===== config.mk =====
export PLATFORM = asap7
export DESIGN_NAME = vga_crc16
export DESIGN_NICKNAME = d
export VERILOG_FILES = /design/src/rtl/vga_check_pkg.sv /design/src/rtl/vga_crc16.sv
export SDC_FILE = /design/constraint.sdc
export NUM_CORES = 1
export LEC_CHECK = 0
export BUFFER_PORTS_ARGS = -buffer_cell BUFx2_ASAP7_75t_R
export CAP_MARGIN = 20
export CORE_MARGIN = 1.2
export CORE_UTILIZATION = 55
export CORNER = BC
export CTS_BUF_LIST = BUFx16f_ASAP7_75t_R
export DETAILED_ROUTE_END_ITERATION = 8
export PLACE_DENSITY = 0.9
export SETUP_SLACK_MARGIN = 10.0
export SYNTH_ARGS = -nofsm -noshare
export SYNTH_HDL_FRONTEND = slang
export SYNTH_SLANG_ARGS = --single-unit

===== constraint.sdc =====
# times in ps, capacitances in fF
create_clock -name clk -period 220 [get_ports clk]
set_input_delay 44 -clock clk [delete_from_list [all_inputs] [get_ports clk]]
set_output_delay 44 -clock clk [all_outputs]
set_load 1 [all_outputs]

===== src/rtl/vga_check_pkg.sv =====
// Shared types, CRC-16-CCITT constants and the per-byte CRC step for the VGA frame checker.
package vga_check_pkg;

    typedef enum logic {
        IDLE    = 1'b0,
        CAPTURE = 1'b1
    } state_t;

    localparam logic [15:0] CRC16_POLY = 16'h1021;
    localparam logic [15:0] CRC16_INIT = 16'hFFFF;
    localparam logic [9:0]  CNT_MAX    = 10'h3FF;

    // MSB-first, unreflected CRC-16-CCITT step over one byte.
    function automatic logic [15:0] crc16_byte(input logic [15:0] crc, input logic [7:0] data);
        logic [15:0] c;
        c = crc ^ {data, 8'h00};
        for (int i = 0; i < 8; i++) begin
            c = c[15] ? ((c << 1) ^ CRC16_POLY) : (c << 1);
        end
        return c;
    endfunction

endpackage


===== src/rtl/vga_crc16.sv =====
// CRC-16-CCITT accumulator, one byte per enabled cycle; clear restarts from the init value.
// Latency: result visible the cycle after the byte is presented.
// Backpressure: none, consumes data on every enabled cycle.
module vga_crc16
    import vga_check_pkg::*;
(
    input  logic        clk,
    input  logic        rst_n,
    input  logic        clear,
    input  logic        enable,
    input  logic [7:0]  data,
    output logic [15:0] crc
);

    // A clear with enable set seeds the new run with this cycle's byte.
    always_ff @(posedge clk) begin
        if (!rst_n) begin
            crc <= CRC16_INIT;
        end else if (clear) begin
            crc <= enable ? crc16_byte(CRC16_INIT, data) : CRC16_INIT;
        end else if (enable) begin
            crc <= crc16_byte(crc, data);
        end
    end

endmodule


===== asap7_excerpts/config.mk =====
# Excerpt of asap7/config.mk
# The design's config.mk overrides what is set with ?=.
export DONT_USE_CELLS          = *x1p*_ASAP7* *xp*_ASAP7*
export DONT_USE_CELLS          += SDF* ICG*
export PLACE_DENSITY ?= 0.60
export MIN_ROUTING_LAYER       ?= M2
export MIN_CLK_ROUTING_LAYER   ?= M4
export MAX_ROUTING_LAYER       ?= M7

===== asap7_excerpts/tech.lef =====
# Excerpt of asap7/lef/asap7_tech_1x_201209.lef
LAYER M1
  TYPE ROUTING ;
  DIRECTION VERTICAL ;
  PITCH 0.036 ;
  WIDTH 0.018 ;
END M1
LAYER M2
  TYPE ROUTING ;
  DIRECTION HORIZONTAL ;
  WIDTH 0.018 ;
  PITCH 0.045 0.036 ;
END M2
LAYER M3
  TYPE ROUTING ;
  DIRECTION VERTICAL ;
  PITCH 0.036 ;
  WIDTH 0.018 ;
END M3
LAYER M4
  TYPE ROUTING ;
  DIRECTION HORIZONTAL ;
  PITCH 0.048 ;
  WIDTH 0.024 ;
END M4
LAYER M5
  TYPE ROUTING ;
  DIRECTION VERTICAL ;
  PITCH 0.048 ;
  WIDTH 0.024 ;
END M5
LAYER M6
  TYPE ROUTING ;
  DIRECTION HORIZONTAL ;
  PITCH 0.064 ;
  WIDTH 0.032 ;
END M6
LAYER M7
  TYPE ROUTING ;
  DIRECTION VERTICAL ;
  PITCH 0.064 ;
  WIDTH 0.032 ;
  TYPE ROUTING ;
  DIRECTION VERTICAL ;
END M7
# Excerpt of asap7/lef/asap7sc7p5t_28_R_1x_220121a.lef
SITE asap7sc7p5t
  CLASS CORE ;
  SIZE 0.054 BY 0.270 ;
END asap7sc7p5t

===== asap7_excerpts/setRC.tcl =====
# Excerpt of asap7/setRC.tcl
# kohm/um and fF/um, for estimates until the routed wires are extracted.
set_layer_rc -layer M2 -resistance 4.62311E-02 -capacitance 1.84542E-01
set_layer_rc -layer M3 -resistance 3.63251E-02 -capacitance 1.53955E-01
set_layer_rc -layer M4 -resistance 2.03083E-02 -capacitance 1.89434E-01
set_layer_rc -layer M5 -resistance 1.93005E-02 -capacitance 1.71593E-01
set_layer_rc -layer M6 -resistance 1.18619E-02 -capacitance 1.76146E-01
set_layer_rc -layer M7 -resistance 1.25311E-02 -capacitance 1.47030E-01
set_wire_rc -signal -resistance 3.23151E-02 -capacitance 1.73323E-01
set_wire_rc -clock -resistance 5.13971E-02 -capacitance 1.44549E-01

===== asap7_excerpts/cells.lib =====
/* Excerpt of the cell library that the flow read, with its values unchanged. It holds, for a
   selection of cell families, the type with the most total area after synthesis of run 1. Some
   cells of the worst setup path after layout of run 1 are included. Some of that path's arcs have
   their delay table, with only the index points near the path's slews and loads. Where several
   tables fit an arc's edges, the slowest sets its delay; tables that set no delay on this path are
   left out. The other tables are samples, cut to their first index points. All files have the units
   and conditions of the first. Other cells, attributes and tables are omitted. */
/* asap7/lib/NLDM/asap7sc7p5t_AO_RVT_FF_nldm_211120.lib.gz */
library (asap7sc7p5t_AO_RVT_FF_nldm_211120) {
  delay_model : table_lookup;
  capacitive_load_unit (1,ff);
  leakage_power_unit : "1pW";
  time_unit : "1ps";
  voltage_unit : "1V";
  nom_temperature : 0;
  nom_voltage : 0.77;
  operating_conditions (PVT_0P77V_0C) {
    process : 1;
    temperature : 0;
    voltage : 0.77;
  }
  lu_table_template (delay_template_7x7_x1) {
    variable_1 : input_net_transition;
    variable_2 : total_output_net_capacitance;
  }
  cell (AO21x1_ASAP7_75t_R) {
    area : 0.08748;
    leakage_power () {
      value : 82.0151;
    }
    pin (Y) {
      direction : output;
      function : "(A1 * A2) + (B)";
    }
    pin (A1) {
      direction : input;
      capacitance : 0.620008;
    }
    pin (A2) {
      direction : input;
      capacitance : 0.634173;
    }
    pin (B) {
      direction : input;
      capacitance : 0.634463;
    }
  }
  cell (AO221x2_ASAP7_75t_R) {
    area : 0.16038;
    pin (Y) {
      direction : output;
      function : "(A1 * A2) + (B1 * B2) + (C)";
      timing () {
        related_pin : "A2";
        timing_sense : positive_unate;
        timing_type : combinational;
        when : "(A1 * B1 * !B2 * !C)";
        cell_fall (delay_template_7x7_x1) {
          index_1 ("10, 20, 40");
          index_2 ("1.44, 2.88");
          values ( \
            "26.7148, 29.6767", \
            "28.5691, 31.5249", \
            "31.7098, 34.675" \
          );
        }
      }
    }
    pin (A1) {
      direction : input;
      capacitance : 0.523944;
    }
    pin (A2) {
      direction : input;
      capacitance : 0.489429;
    }
    pin (B1) {
      direction : input;
      capacitance : 0.570629;
    }
    pin (B2) {
      direction : input;
      capacitance : 0.537131;
    }
    pin (C) {
      direction : input;
      capacitance : 0.533998;
    }
  }
}
/* asap7/lib/NLDM/asap7sc7p5t_SIMPLE_RVT_FF_nldm_211120.lib.gz */
library (asap7sc7p5t_SIMPLE_RVT_FF_nldm_250407) {
  lu_table_template (delay_template_7x7) {
    variable_1 : input_net_transition;
    variable_2 : total_output_net_capacitance;
  }
  power_lut_template (power_template_7x7) {
    variable_1 : input_transition_time;
    variable_2 : total_output_net_capacitance;
  }
  cell (NAND2x1_ASAP7_75t_R) {
    area : 0.08748;
    cell_leakage_power : 73.0228;
    leakage_power () {
      value : 73.0228;
    }
    pin (Y) {
      direction : output;
      function : "(!A) + (!B)";
    }
    pin (A) {
      direction : input;
      capacitance : 1.07898;
    }
    pin (B) {
      direction : input;
      capacitance : 1.08055;
    }
  }
  cell (XNOR2x1_ASAP7_75t_R) {
    area : 0.17496;
    pin (Y) {
      direction : output;
      function : "(A * B) + (!A * !B)";
      timing () {
        related_pin : "B";
        timing_sense : positive_unate;
        timing_type : combinational;
        when : "A";
        cell_fall (delay_template_7x7) {
          index_1 ("10, 20, 40, 80");
          index_2 ("0.72, 1.44, 2.88, 5.76, 11.52");
          values ( \
            "14.4769, 16.2106, 19.374, 25.3237, 36.9455", \
            "17.4439, 19.1772, 22.3421, 28.3124, 39.9252", \
            "21.6984, 23.4853, 26.6843, 32.6886, 44.311", \
            "27.6138, 29.4802, 32.7527, 38.7506, 50.395" \
          );
        }
      }
    }
    pin (A) {
      direction : input;
      capacitance : 1.68122;
    }
    pin (B) {
      direction : input;
      capacitance : 1.69924;
    }
  }
  cell (XNOR2x2_ASAP7_75t_R) {
    area : 0.16038;
    cell_leakage_power : 154.365;
    leakage_power () {
      value : 154.365;
    }
    pin (Y) {
      direction : output;
      function : "(A * B) + (!A * !B)";
      timing () {
        related_pin : "A";
        timing_sense : negative_unate;
        timing_type : combinational;
        when : "!B";
        cell_fall (delay_template_7x7) {
          index_1 ("20, 40");
          index_2 ("1.44, 2.88");
          values ( \
            "28.2334, 30.7988", \
            "31.4746, 34.0404" \
          );
        }
      }
      internal_power () {
        related_pin : "B";
        rise_power (power_template_7x7) {
          index_1 ("5, 10");
          index_2 ("1.44, 2.88");
          values ( \
            "1.28126, 1.30148", \
            "1.26902, 1.28803" \
          );
        }
      }
    }
    pin (A) {
      direction : input;
      capacitance : 1.08224;
    }
    pin (B) {
      direction : input;
      capacitance : 1.01434;
    }
  }
}
/* asap7/lib/NLDM/asap7sc7p5t_SEQ_RVT_FF_nldm_220123.lib */
library (asap7sc7p5t_SEQ_RVT_FF_nldm_220123) {
  lu_table_template (delay_template_7x7) {
    variable_1 : input_net_transition;
    variable_2 : total_output_net_capacitance;
  }
  power_lut_template (passive_power_template_7x1) {
    variable_1 : input_transition_time;
  }
  cell (DFFHQNx1_ASAP7_75t_R) {
    area : 0.2916;
    leakage_power () {
      value : 150.698;
    }
    pin (QN) {
      direction : output;
      function : "IQN";
      timing () {
        related_pin : "CLK";
        timing_sense : non_unate;
        timing_type : rising_edge;
        cell_rise (delay_template_7x7) {
          index_1 ("5, 10");
          index_2 ("2.88, 5.76");
          values ( \
            "42.5329, 51.6495", \
            "44.0722, 53.2093" \
          );
        }
      }
    }
    pin (CLK) {
      direction : input;
      capacitance : 0.52201;
      internal_power () {
        when : "(!D * !QN)";
        fall_power (passive_power_template_7x1) {
          index_1 ("5, 10, 20");
          values ( \
            "0.729938, 0.724046, 0.718802" \
          );
        }
      }
    }
    pin (D) {
      direction : input;
      capacitance : 0.62135;
    }
    ff (IQN,IQNN) {
      clocked_on : "CLK";
      next_state : "!D";
    }
  }
}

Word level (Yosys, flattened, before mapping) --
Cells that the tools add are included.
Cells by class: add/subtract/negate cells 0, multipliers 0, div/mod/pow operators 0, order comparisons 0, equality and inequality tests 0, shift operators 0, multiplexer cells 19, bitwise logic cells 18, reduce and logical (&&, ||, !) cells 1
Operator list (number):
- 13-bit two-way mux | 16
- 16-bit two-way mux | 3
- 3-bit NOT | 16
- 16-bit NOT | 1
- 16-bit XOR | 1
- 2-bit nonzero test | 1
Word-level totals: bits in registers 16, bits in latches 0, memory bits (writable) 0, ROM bits 0, input port bits 12, output and inout port bits 16, word-level logic and storage cells 39, memories kept 0

Depth between registers and ports, before layout --
Gate-level depths: netlist of run 1.
depth in word-level cells 19, mapped depth 6, gate-level depth less buffers 4

Least setup slack after synthesis of run 1 --
OpenSTA, ideal clock, no wires.
path kind flip-flop to flip-flop, start reg crc[15], end reg crc[8], library setup time 15.3 ps, arrival 137.1 ps, required time 204.7 ps, path slack 67.6 ps, cell stages (with the launch flop) 5, buffers on the path 0, clock period less this slack 152.4 ps, path through DFFHQNx1 > XNOR2x2 > XNOR2x1 > XNOR2x1 > AO221x2
On the way: longest elaborated chain between the ends 8
RTL lines:
- start: declaration | line vga_crc16.sv:12 | output logic [15:0] crc
- start signal: assignment | line vga_crc16.sv:20 | crc <= enable ? crc16_byte(CRC16_INIT, data) : CRC16_INIT;
- start signal: assignment | line vga_crc16.sv:22 | crc <= crc16_byte(crc, data);
- 16-bit XOR | line vga_check_pkg.sv:16 | c = crc ^ {data, 8'h00};
- 13-bit two-way mux (5 in series) | line vga_check_pkg.sv:18 | c = c[15] ? ((c << 1) ^ CRC16_POLY) : (c << 1);
- 16-bit two-way mux | line vga_crc16.sv:21 | end else if (enable) begin
- 16-bit two-way mux | line vga_crc16.sv:19 | end else if (clear) begin
Every way passes these cells. The select of a mux whose other input is x is not followed. A chain may end at the register's enable or synchronous reset.

Worst setup path after layout of run 1 --
start reg crc[15], end reg crc[15]
On the way: longest elaborated chain between the ends 5
RTL lines (line):
- 16-bit XOR | vga_check_pkg.sv:16
- 13-bit two-way mux (2 in series) | vga_check_pkg.sv:18
- 16-bit two-way mux | vga_crc16.sv:21
- 16-bit two-way mux | vga_crc16.sv:19
Every way passes these cells. The select of a mux whose other input is x is not followed.

Cells and area after synthesis of run 1, for the excerpt's cell types --
Cells by type:
- DFFHQNx1 | number 16, area of all instances 4.666 um^2
- XNOR2x2 | number 19, area of all instances 3.047 um^2
- XNOR2x1 | number 9, area of all instances 1.575 um^2
- AO21x1 | number 12, area of all instances 1.050 um^2
- NAND2x1 | number 10, area of all instances 0.875 um^2
- AO221x2 | number 5, area of all instances 0.802 um^2
- types not in the excerpt (18) | number 66, area of all instances 6.036 um^2
- total | number 137, area of all instances 18.050 um^2

Cell delays on the worst setup path of the routed design of run 1 --
Extracted parasitics: loads include the wires, and delays are computed at the effective capacitance, not at the whole load.
Start of the path: path kind flip-flop to flip-flop, clock arrival at the launching flip-flop 27.6 ps
Arcs:
- DFFHQNx1 | timing arc CLK->QN, transitions rise->rise, input wire delay 0.0 ps, input slew 7.3 ps, output load 4.88 fF, arc delay 49.4 ps, output arrival 77.1 ps
- XNOR2x2 | timing arc A->Y, transitions rise->fall, input wire delay 0.2 ps, input slew 38.5 ps, output load 1.81 fF, arc delay 31.8 ps, output arrival 109.1 ps
- XNOR2x1 | timing arc B->Y, transitions fall->fall, input wire delay 0.1 ps, input slew 10.1 ps, output load 5.24 fF, arc delay 24.0 ps, output arrival 133.3 ps
- XNOR2x1 | timing arc B->Y, transitions fall->fall, input wire delay 0.4 ps, input slew 28.8 ps, output load 0.89 fF, arc delay 19.7 ps, output arrival 153.5 ps
- AO221x2 | timing arc A2->Y, transitions fall->fall, input wire delay 0.1 ps, input slew 12.7 ps, output load 0.71 fF, arc delay 25.7 ps, output arrival 179.3 ps
End of the path: arrival 179.3 ps, required time 243.9 ps, path slack 64.6 ps

==> summary.log, run 1 <==
[run_status] result of the run completed
[placed_design] Port-buffer cells 27
[floorplan] area of the die 66.06 um2
[worst_setup_path] Critical Path Source Type register
[cts] TritonCTS buffer count 3
[sta] pin slew with the least headroom to its limit 70.78 ps
[power] power density normalized to cell area 22280 mW/mm2
[detailed_routing] number of detailed-routing iterations run before antenna repair 4
[worst_setup_path] cell-by-cell trace of the critical path XNOR2x2 > XNOR2x1 > XNOR2x1 > AO221x2
[yosys] post-synthesis sequential area ratio 0.2585
[worst_setup_path] peak per-stage delay on the critical path 49 ps
[yosys] average size of a mapped cell 0.1318 um2
[placed_design] weighted congestion reported at the end of routability-driven placement 0.4732
[floorplan] initial core utilization 0.5895
[worst_setup_path] Worst path most repeated cell XNOR2x1
[floorplan] Placeable Area 30.62 um2
[global_route] global-route usage over all layers 0.06782
[cts] worst skew pair latency 28 ps
[worst_setup_path] CP max stage cell DFFHQNx1
[global_route] via count of the first global-routing pass 1261
[job] max-capacitance violation count 0
[yosys] syn nets 149
[detailed_routing] remaining antenna violation count 0
[power] Power Total 487.0 uW
[finish] Area growth syn-to-layout 21.08%
[detailed_routing] # DRC 0
[cts] root buffer cell BUFx16f
[sta] setup repair after global routing missed its margin false
[detailed_routing] via count 1276
[floorplan] Die Y 8.128 um
[sta] setup tns final 0 ps
[detailed_routing] M4 wire length 40 um
[yosys] number of different library cells in the post-synthesis netlist 24
[cts] clk slew on worst S/H paths 8 ps
[finish] Total Nets Final 176
[sta] Pins Over Slew Limit 0
[sta] ratio of final minimum period to clock period 0.7066
[worst_setup_path] critical setup path kind register to register
[global_route] maximum number of pins on one net before global-route repair 15
[finish] largest registers in the final layout crc x16
[hold_path] HP Class input pin to register
[yosys] count of warnings emitted by yosys 1
[worst_setup_path] Required @ worst endpoint 244 ps
[detailed_routing] wire length on M2 117 um
[cts] maximum clock path buffer count 2
[finish] antenna diode instance count 0
[global_route] global-route wire length before repair 576 um
[power] leakage power total 15.13 nW
[yosys] FF+latch count, synth 16
[worst_setup_path] category of the worst setup path capture point register
[detailed_routing] mean routed wirelength per cell 1.695 um
[worst_setup_path] Max Fanout on Critical Path 4
[placed_design] cell total after placement 199
[finish] fin cells 203
[cts] count of hold-fix buffers inserted at cts 0
[global_route] total overflow reported by the global router 0
[yosys] gate count after technology mapping 137
[sta] setup-violating endpoint count in the final report 0
[worst_setup_path] data arrival time of the critical path 179 ps
[cts] Clock Sink Count 16
[detailed_routing] ratio of routed vias to standard cells 6.286
[finish] register with the most flip-flops crc
[finish] number of flip-flops in the largest register 16
[cts] H-tree levels 1
[cts] clock tree from TritonCTS done
[cts] number of buffers added for setup after CTS 0
[floorplan] count of standard-cell rows 20
[floorplan] io pins 28
[cts] number of resized instances in the post-cts repair step 0
[finish] fraction of final layout cells with drive strength greater than 1 0.4540
[detailed_routing] Total Routed Length 344 um
[sta] setup skew after layout 1.261 ps
[detailed_routing] violation count after the first detailed-routing iteration 47
[sta] headroom to the max-slew limit 0.7788
[yosys] mapped cell area 18.05 um2
[sta] minimum clock period 155.4 ps
[sta] Max Fclk 6.433 GHz
[floorplan] x dimension of the die 8.128 um
[power] Peak supply drop 15230 uV
[finish] end-of-flow core utilization 0.7138
[detailed_routing] M3 Routed Length 165 um
[sta] Final Hold Viols 0
[placed_design] DP Wirelength 265.6 um
[cell type report]
class	count	area, um2
multi-input cells	95	12.03
fillers	149	8.763
well taps	40	1.166
clock inverters	1	0.05832
clock buffers	3	0.9623
flip-flops and latches	16	4.666
repair buffers	29	2.143
inverters	19	0.8311
[power by group]
part           leakage (nW)  total (mW)  internal (mW)  switching [mW]
Combinational          12.0       0.175          0.103          0.0720
Clock                  1.01       0.175          0.126          0.0492
Sequential             2.15       0.137          0.125          0.0117
Total                  15.1       0.487          0.354           0.133
[layer usage]
layer / share of wire / vias to the layer above / global-route usage
M1: - / 480 / -
M2: 0.34 / 659 / 0.1522
M3: 0.48 / 113 / 0.1286
M4: 0.12 / 24 / 0.02091
M5: 0.061 / 0 / 0.02960
M6: 0 / 0 / 0
M7: 0 / - / 0
[placed cells by master, fill, tap and decap left out, drive strengths merged, types with 4 or more instances in the layout]
cell / instances
XOR2: 6
AND3: 4
AO221: 11
INV: 20
AOI21: 4
AO21: 12
DFFHQN: 16
BUF: 32
AND2: 6
NAND2: 10
XNOR2: 28
[kinds of logic (layout without fill, tap and decap cells)]
family / Yosys count / in the layout / share of synthesized area
xor+xnor: 34 / 34 / 0.3102
flops: 16 / 16 / 0.2585
simple gates: 28 / 28 / 0.1397
compound gates: 33 / 33 / 0.2165
buf+inv: 26 / 52 / 0.07512
[worst paths after layout]
| path | start | end | slack (ps) | cells past startpoint |
|---|---|---|---|---|
| max | crc[15]$_SDFFE_PN1P_ | crc[15]$_SDFFE_PN1P_ | 65 | 4 |
| min | rst_n | crc[4]$_SDFFE_PN1P_ | 30 | 2 |
| max reg2reg | crc[15]$_SDFFE_PN1P_ | crc[15]$_SDFFE_PN1P_ | 65 | 4 |
| min reg2reg | crc[11]$_SDFFE_PN1P_ | crc[11]$_SDFFE_PN1P_ | 55 | 2 |
[critical path, delay by kind of cell, from the launching register on]
kind,cells,cell delay (ps)
AO/OA/AOI/OAI,1,26
XOR/XNOR,3,76
flip-flops,1,49
[cell usage after synthesis, drive strengths merged]
master,count,area (um2)
XOR2,6,0.9769
OAI22,1,0.1458
OA21,1,0.1021
OR2,3,0.2916
AND2,6,0.5249
AO221,11,1.677
DFFHQN,16,4.666
NOR2,3,0.2624
AOI21,4,0.4666
OAI21,3,0.3499
AND3,4,0.3499
XNOR2,28,4.622
INV,19,0.8311
OA211,1,0.1166
NAND2,10,0.8748
AO21,12,1.050
BUF,7,0.5249
OR3,2,0.2187
[per-stage QoR]
stage	area, um2	hold slack, ps	setup slack (ps)
finish	21.86	30.38	64.56
global placement	20.83	55.50	42.44
CTS	21.86	30.41	64.85
floorplan	18.05	52.35	67.64
detailed placement	20.83	54.74	41.53
global route	21.86	30.43	60.41
No activity file was read; power rests on OpenSTA's default activity.
==> run 2, diff against run 1 <==
Settings changed: CORE_UTILIZATION 55 to 50, PLACE_DENSITY 0.9 to 0.86.
Clock period 220 ps to 130 ps, I/O delays scaled along.
==> run 2 against run 1 <==
Against the previous run:
- the run now ends with setup timing unresolved
- critical path depth did not move
- clock skew shrank 0.14 ps
- die area rose by 7.0%
- global-route usage increased by 0.99 points
- core utilization increased by 6.4 points
- hold slack worse by 9.8 ps
- critical path type unchanged
- largest cell class unchanged
==> summary.log, run 2 (same netlist as run 1, synthesis figures left out) <==
[sta] Final Hold Viols 0 [unchanged]
[run_status] failing checks setup timing
[worst_setup_path] depth of the worst register-to-register path 4 [unchanged]
[global_route] maximum number of pins on one net before global-route repair 10 [was 15]
[finish] Area growth syn-to-layout 45.15% [was 21.08%]
[worst_setup_path] Required @ worst endpoint 153 ps [was 244 ps]
[floorplan] count of standard-cell rows 21 [was 20]
[finish] Total Nets Final 221 [was 176]
[sta] minimum clock period 149.6 ps [was 155.4 ps]
[worst_setup_path] Max Fanout on Critical Path 4 [unchanged]
[cts] H-tree levels 1 [unchanged]
[cts] TritonCTS buffer count 3 [unchanged]
[finish] Finished Cell Area 26.20 um2 [was 21.86 um2]
[sta] headroom to the max-slew limit 0.8484 [was 0.7788]
[floorplan] x dimension of the die 8.408 um [was 8.128 um]
[global_route] total overflow reported by the global router 0 [unchanged]
[placed_design] pre-CTS worst setup slack -26.32 ps [was 41.53 ps]
[sta] ratio of final minimum period to clock period 1.151 [was 0.7066]
[detailed_routing] # DRC 0 [unchanged]
[finish] antenna diode instance count 0 [unchanged]
[worst_setup_path] data arrival time of the critical path 173 ps [was 179 ps]
[finish] most frequent cells in the layout 57 x BUFx3, 19 x XNOR2x2, 15 x DFFHQNx1, 15 x BUFx2, 13 x INVx1 [was 27 x BUFx2, 19 x INVx1, 19 x XNOR2x2]
[hold_path] Hold EP crc[4]$_SDFFE_PN1P_ [unchanged]
[worst_setup_path] category of the worst setup path capture point register [unchanged]
[cts] Clock Sink Count 16 [unchanged]
[hold_path] HP Class input pin to register [unchanged]
[sta] minimum setup slack in the final design -19.64 ps [was 64.56 ps]
[cts] clock tree from TritonCTS done [unchanged]
[hold_path] cell count of the worst hold path 3 [was 2]
[floorplan] io pins 28 [unchanged]
[detailed_routing] remaining antenna violation count 0 [unchanged]
[finish] number of flip-flops in the largest register 16 [unchanged]
[finish] fraction of final layout cells with drive strength greater than 1 0.6039 [was 0.4540]
[power] power density normalized to cell area 34470 mW/mm2 [was 22280 mW/mm2]
[global_route] via count of the first global-routing pass 1421 [was 1261]
[detailed_routing] mean routed wirelength per cell 1.719 um [was 1.695 um]
[power] Peak supply drop 12340 uV [was 15230 uV]
[sta] setup repair after global routing missed its margin true [was false]
[placed_design] DP Wirelength 310.2 um [was 265.6 um]
[placed_design] weighted congestion reported at the end of routability-driven placement 0.4885 [was 0.4732]
[cts] root buffer cell BUFx16f [unchanged]
[run_status] result of the run complete, but fails checks [was completed]
[floorplan] initial core utilization 0.5359 [was 0.5895]
[detailed_routing] number of detailed-routing iterations run before antenna repair 3 [was 4]
[detailed_routing] via count 1487 [was 1276]
[worst_setup_path] end of the worst register-to-register path crc[15]$_SDFFE_PN1P_ [unchanged]
[finish] most frequent standard cell in the layout excluding fill and tap cells BUFx3 [was BUFx2]
[cts] worst skew pair latency 29 ps [was 28 ps]
[detailed_routing] violation count after the first detailed-routing iteration 48 [was 47]
[placed_design] post-detailed-placement cell area 23.39 um2 [was 20.83 um2]
[cts] count of hold-fix buffers inserted at cts 0 [unchanged]
[sta] setup tns final -166.8 ps [was 0 ps]
[cts] maximum clock path buffer count 2 [unchanged]
[hold_path] HP Start rst_n [unchanged]
[detailed_routing] ratio of routed vias to standard cells 5.972 [was 6.286]
[floorplan] Placeable Area 33.68 um2 [was 30.62 um2]
[global_route] global-route wire length before repair 669 um [was 576 um]
[placed_design] Port-buffer cells 27 [unchanged]
[global_route] global-route usage over all layers 0.07769 [was 0.06782]
[floorplan] area of the die 70.69 um2 [was 66.06 um2]
[cts] clk slew on worst S/H paths 8 ps [about the same]
[finish] register with the most flip-flops crc [unchanged]
[finish] largest registers in the final layout crc x16 [unchanged]
[worst_setup_path] critical setup path kind register to register [unchanged]
[sta] setup-violating endpoint count in the final report 17 [was 0]
[worst_setup_path] Critical Path Source Type register [unchanged]
[job] max-capacitance violation count 0 [unchanged]
[sta] Pins Over Slew Limit 0 [unchanged]
[worst_setup_path] Reg2Reg Launch Point crc[15]$_SDFFE_PN1P_ [unchanged]
[worst_setup_path] worst-case register-to-register setup slack -20 ps [was 65 ps]
[floorplan] Die Y 8.408 um [was 8.128 um]
[sta] setup skew after layout 1.121 ps [was 1.261 ps]
[detailed_routing] Total Routed Length 428 um [was 344 um]
[sta] Max Fclk 6.683 GHz [was 6.433 GHz]
[sta] pin slew with the least headroom to its limit 48.52 ps [was 70.78 ps]
[power] leakage power total 19.22 nW [was 15.13 nW]
[run 2: cell count changes in the layout (fill, tap and decap cells not counted), sizes merged]
cell,change
INV,-1
BUF,+45
[run 2: stage by stage]
step                      hold WS (ps)  cells    util  power [mW]
after floorplan                  39.64    137       -      0.4853
after global placement           50.60    228  0.6944      0.5705
after detailed placement         50.82    228  0.6944      0.5756
after CTS                        20.81    244  0.7632      0.8936
after global routing             21.61    249  0.7779      0.9267
final                            20.53    249  0.7779      0.9032
[run 2: worst max-delay path by stage]
stage / from / to / slack [ps] / depth (start not counted)
finish: crc[15]$_SDFFE_PN1P_ / crc[15]$_SDFFE_PN1P_ / -20 / 4
global route: crc[15]$_SDFFE_PN1P_ / crc[8]$_SDFFE_PN1P_ / -23 / 4
CTS: crc[15]$_SDFFE_PN1P_ / crc[8]$_SDFFE_PN1P_ / -19 / 4
detailed placement: crc[15]$_SDFFE_PN1P_ / crc[8]$_SDFFE_PN1P_ / -26 / 4
global placement: crc[15]$_SDFFE_PN1P_ / crc[8]$_SDFFE_PN1P_ / -22 / 4
floorplan: crc[15]$_SDFFE_PN1P_ / crc[8]$_SDFFE_PN1P_ / -22 / 4
[run 2: critical path: stages (launching register included)]
cell,delay (ps)
DFFHQNx2,47
XNOR2x2,30
XNOR2x1,23
XNOR2x1,18
AO221x2,26
[run 2: timing repair]
item,CTS,global route
gates resized for setup,15,4
pin swaps,10,4
setup endpoints to repair,31,29
setup buffers,13,6
[run 2: routing by layer]
metal | global-route usage | wire, um | up-vias
M3 | 0.1542 | 216 | 107
M4 | 0.02624 | 41 | 18
M2 | 0.1630 | 149 | 786
M1 | - | - | 576
M6 | 0 | 0 | 0
M5 | 0.03734 | 21 | 0
M7 | 0 | 0 | -
[run 2: report_power, final]
part / switching (mW) / internal (mW) / total (mW)
clock network: 0.0790 / 0.210 / 0.289
logic: 0.146 / 0.241 / 0.386
registers: 0.0154 / 0.212 / 0.228
[run 2: final cells by class]
class	instances	area, um2
Clock buffer	3	0.9623
Multi-Input combinational cell	95	12.03
Fill cell	160	7.480
Tap cell	42	1.225
Inverter	19	0.9331
Sequential cell	16	4.680
Timing Repair Buffer	74	6.371
==> run 3, diff against run 2 <==
Settings changed: CORE_ASPECT_RATIO set to 0.7.
==> run 3 against run 2 <==
Against the previous run:
- the flow still finishes with violations (setup timing)
- sequential power barely moved
- hold slack improved by 1.6 ps
- clock-buffer cell count did not move
- non-clock buffer count rose by 2
- die area rose by 0.66%
- power rose by 2.0%
- worst setup slack improved by 1.3 ps
- critical path depth did not move
- sequential share of layout area fell by 0.12 points
- global-route usage fell by 0.10 points
- core utilization fell by 1.7 points
- critical path type unchanged
==> summary.log, run 3 (same netlist as run 1, synthesis figures left out) <==
[global_route] global-route usage over all layers 0.07667 [was 0.07769]
[floorplan] initial core utilization 0.5210 [was 0.5359]
[detailed_routing] remaining antenna violation count 0 [unchanged]
[detailed_routing] ratio of routed vias to standard cells 6.077 [was 5.972]
[global_route] global-route wire length before repair 689 um [was 669 um]
[global_route] via count of the first global-routing pass 1471 [was 1421]
[placed_design] DP Wirelength 307.1 um [was 310.2 um]
[floorplan] Placeable Area 34.64 um2 [was 33.68 um2]
[placed_design] weighted congestion reported at the end of routability-driven placement 0.5135 [was 0.4885]
[detailed_routing] number of detailed-routing iterations run before antenna repair 4 [was 3]
[cts] TritonCTS buffer count 3 [unchanged]
[cts] root buffer cell BUFx16f [unchanged]
[detailed_routing] # DRC 0 [unchanged]
[detailed_routing] via count 1495 [was 1487]
[sta] ratio of final minimum period to clock period 1.141 [was 1.151]
[detailed_routing] Total Routed Length 427 um [was 428 um]
[placed_design] pre-CTS worst setup slack -24.38 ps [was -26.32 ps]
[cts] clk slew on worst S/H paths 8 ps [about the same]
[floorplan] area of the die 71.16 um2 [was 70.69 um2]
[global_route] maximum number of pins on one net before global-route repair 12 [was 10]
[worst_setup_path] data arrival time of the critical path 167 ps [was 173 ps]
[hold_path] HP Class input pin to register [unchanged]
[run_status] failing checks setup timing [unchanged]
[placed_design] cell total after placement 225 [was 228]
[finish] Area growth syn-to-layout 46.12% [was 45.15%]
[placed_design] Port-buffer cells 27 [unchanged]
[worst_setup_path] Required @ worst endpoint 149 ps [was 153 ps]
[worst_setup_path] Critical Path Source Type register [unchanged]
[floorplan] Die Y 7.427 um [was 8.408 um]
[finish] most frequent standard cell in the layout excluding fill and tap cells BUFx3 [unchanged]
[sta] pin slew with the least headroom to its limit 55.65 ps [was 48.52 ps]
[cts] Clock Sink Count 16 [unchanged]
[cts] worst skew pair latency 28 ps [was 29 ps]
[global_route] total overflow reported by the global router 0 [unchanged]
[job] max-capacitance violation count 0 [unchanged]
[finish] fin cells 246 [was 249]
[finish] most frequent cells in the layout 58 x BUFx3, 19 x XNOR2x2, 15 x DFFHQNx1, 15 x BUFx2, 13 x INVx1 [was 57 x BUFx3, 19 x XNOR2x2, 15 x DFFHQNx1, 15 x BUFx2, 13 x INVx1]
[finish] largest registers in the final layout crc x16 [unchanged]
[finish] fraction of final layout cells with drive strength greater than 1 0.6143 [was 0.6039]
[floorplan] io pins 28 [unchanged]
[floorplan] count of standard-cell rows 18 [was 21]
[worst_setup_path] critical setup path kind register to register [unchanged]
[run_status] result of the run complete, but fails checks [unchanged]
[sta] setup repair after global routing missed its margin true [unchanged]
[power] Power Total 920.9 uW [was 903.2 uW]
[sta] Final Hold Viols 0 [unchanged]
[finish] register with the most flip-flops crc [unchanged]
[detailed_routing] mean routed wirelength per cell 1.736 um [was 1.719 um]
[finish] number of flip-flops in the largest register 16 [unchanged]
[floorplan] x dimension of the die 9.581 um [was 8.408 um]
[detailed_routing] violation count after the first detailed-routing iteration 21 [was 48]
[power] leakage power total 19.58 nW [was 19.22 nW]
[worst_setup_path] category of the worst setup path capture point register [unchanged]
[cts] H-tree levels 1 [unchanged]
[sta] setup-violating endpoint count in the final report 17 [unchanged]
[sta] minimum setup slack in the final design -18.30 ps [was -19.64 ps]
[sta] headroom to the max-slew limit 0.8261 [was 0.8484]
[power] power density normalized to cell area 34920 mW/mm2 [was 34470 mW/mm2]
[finish] antenna diode instance count 0 [unchanged]
[power] Peak supply drop 10370 uV [was 12340 uV]
[cts] clock tree from TritonCTS done [unchanged]
[worst_setup_path] Max Fanout on Critical Path 3 [was 4]
[finish] Total Nets Final 223 [was 221]
[sta] Max Fclk 6.743 GHz [was 6.683 GHz]
[sta] setup skew after layout 1.428 ps [was 1.121 ps]
[cts] maximum clock path buffer count 2 [unchanged]
[sta] Pins Over Slew Limit 0 [unchanged]
[sta] minimum clock period 148.3 ps [was 149.6 ps]
run 3: cell types whose count changed in the layout (fill, tap and decap cells not counted), sizes merged:
cell | before | now
BUF | 77 | 79
INV | 19 | 20
run 3: timing repair:
action,in CTS,in global routing
hold buffers,0,0
hold endpoints to repair,0,0
resized for setup,17,4
setup endpoints to repair,29,29
pin swaps,7,3
setup buffers,13,4
run 3: cell type report:
type,count,area (um2)
sequential,16,4.680
clock inverter,1,0.05832
multi-input combinational,95,12.09
inverter,19,0.9331
fill,169,8.267
timing repair buffer,76,6.605
clock buffer,3,0.9623
tap,36,1.050
run 3: where the power goes:
part	switching [mW]	total, mW	leakage, nW	internal [mW]
clock network	0.0865	0.299	1.01	0.213
logic	0.150	0.395	16.4	0.244
registers	0.0147	0.227	2.18	0.212
run 3: metal layers:
metal / track usage / routed length (um) / vias to the layer above
M1: - / - / 579
M4: 0.03260 / 48 / 15
M5: 0.02226 / 11 / 0
M2: 0.1590 / 154 / 788
M7: 0 / 0 / -
M6: 0 / 0 / 0
M3: 0.1582 / 213 / 113
run 3: worst max-delay path, cell delays in order, from the launching register on:
cell and delay (ps):
DFFHQNx2 47, XNOR2x2 26, XNOR2x1 22, XNOR2x1 19, AO221x2 24
run 3: per-stage QoR:
step	area [um2]	TNS [ps]	utilization	hold slack (ps)
after floorplan	18.14	-152.0	-	39.64
after global placement	23.47	-205.1	0.6776	51.07
after detailed placement	23.47	-226.5	0.6776	52.12
after CTS	25.97	-147.9	0.7496	21.43
after global routing	26.38	-208.2	0.7614	22.69
final	26.38	-156.5	0.7614	22.10
run 3: final timing paths:
path,start,slack (ps),end,cells past startpoint
worst max-delay path,crc[15]$_SDFFE_PN1P_,-18,crc[8]$_SDFFE_PN1P_,4
worst min-delay path,rst_n,22,crc[4]$_SDFFE_PN1P_,3
worst max register to register,crc[15]$_SDFFE_PN1P_,-18,crc[8]$_SDFFE_PN1P_,4
worst min register to register,crc[5]$_SDFFE_PN1P_,61,crc[13]$_SDFFE_PN1P_,2
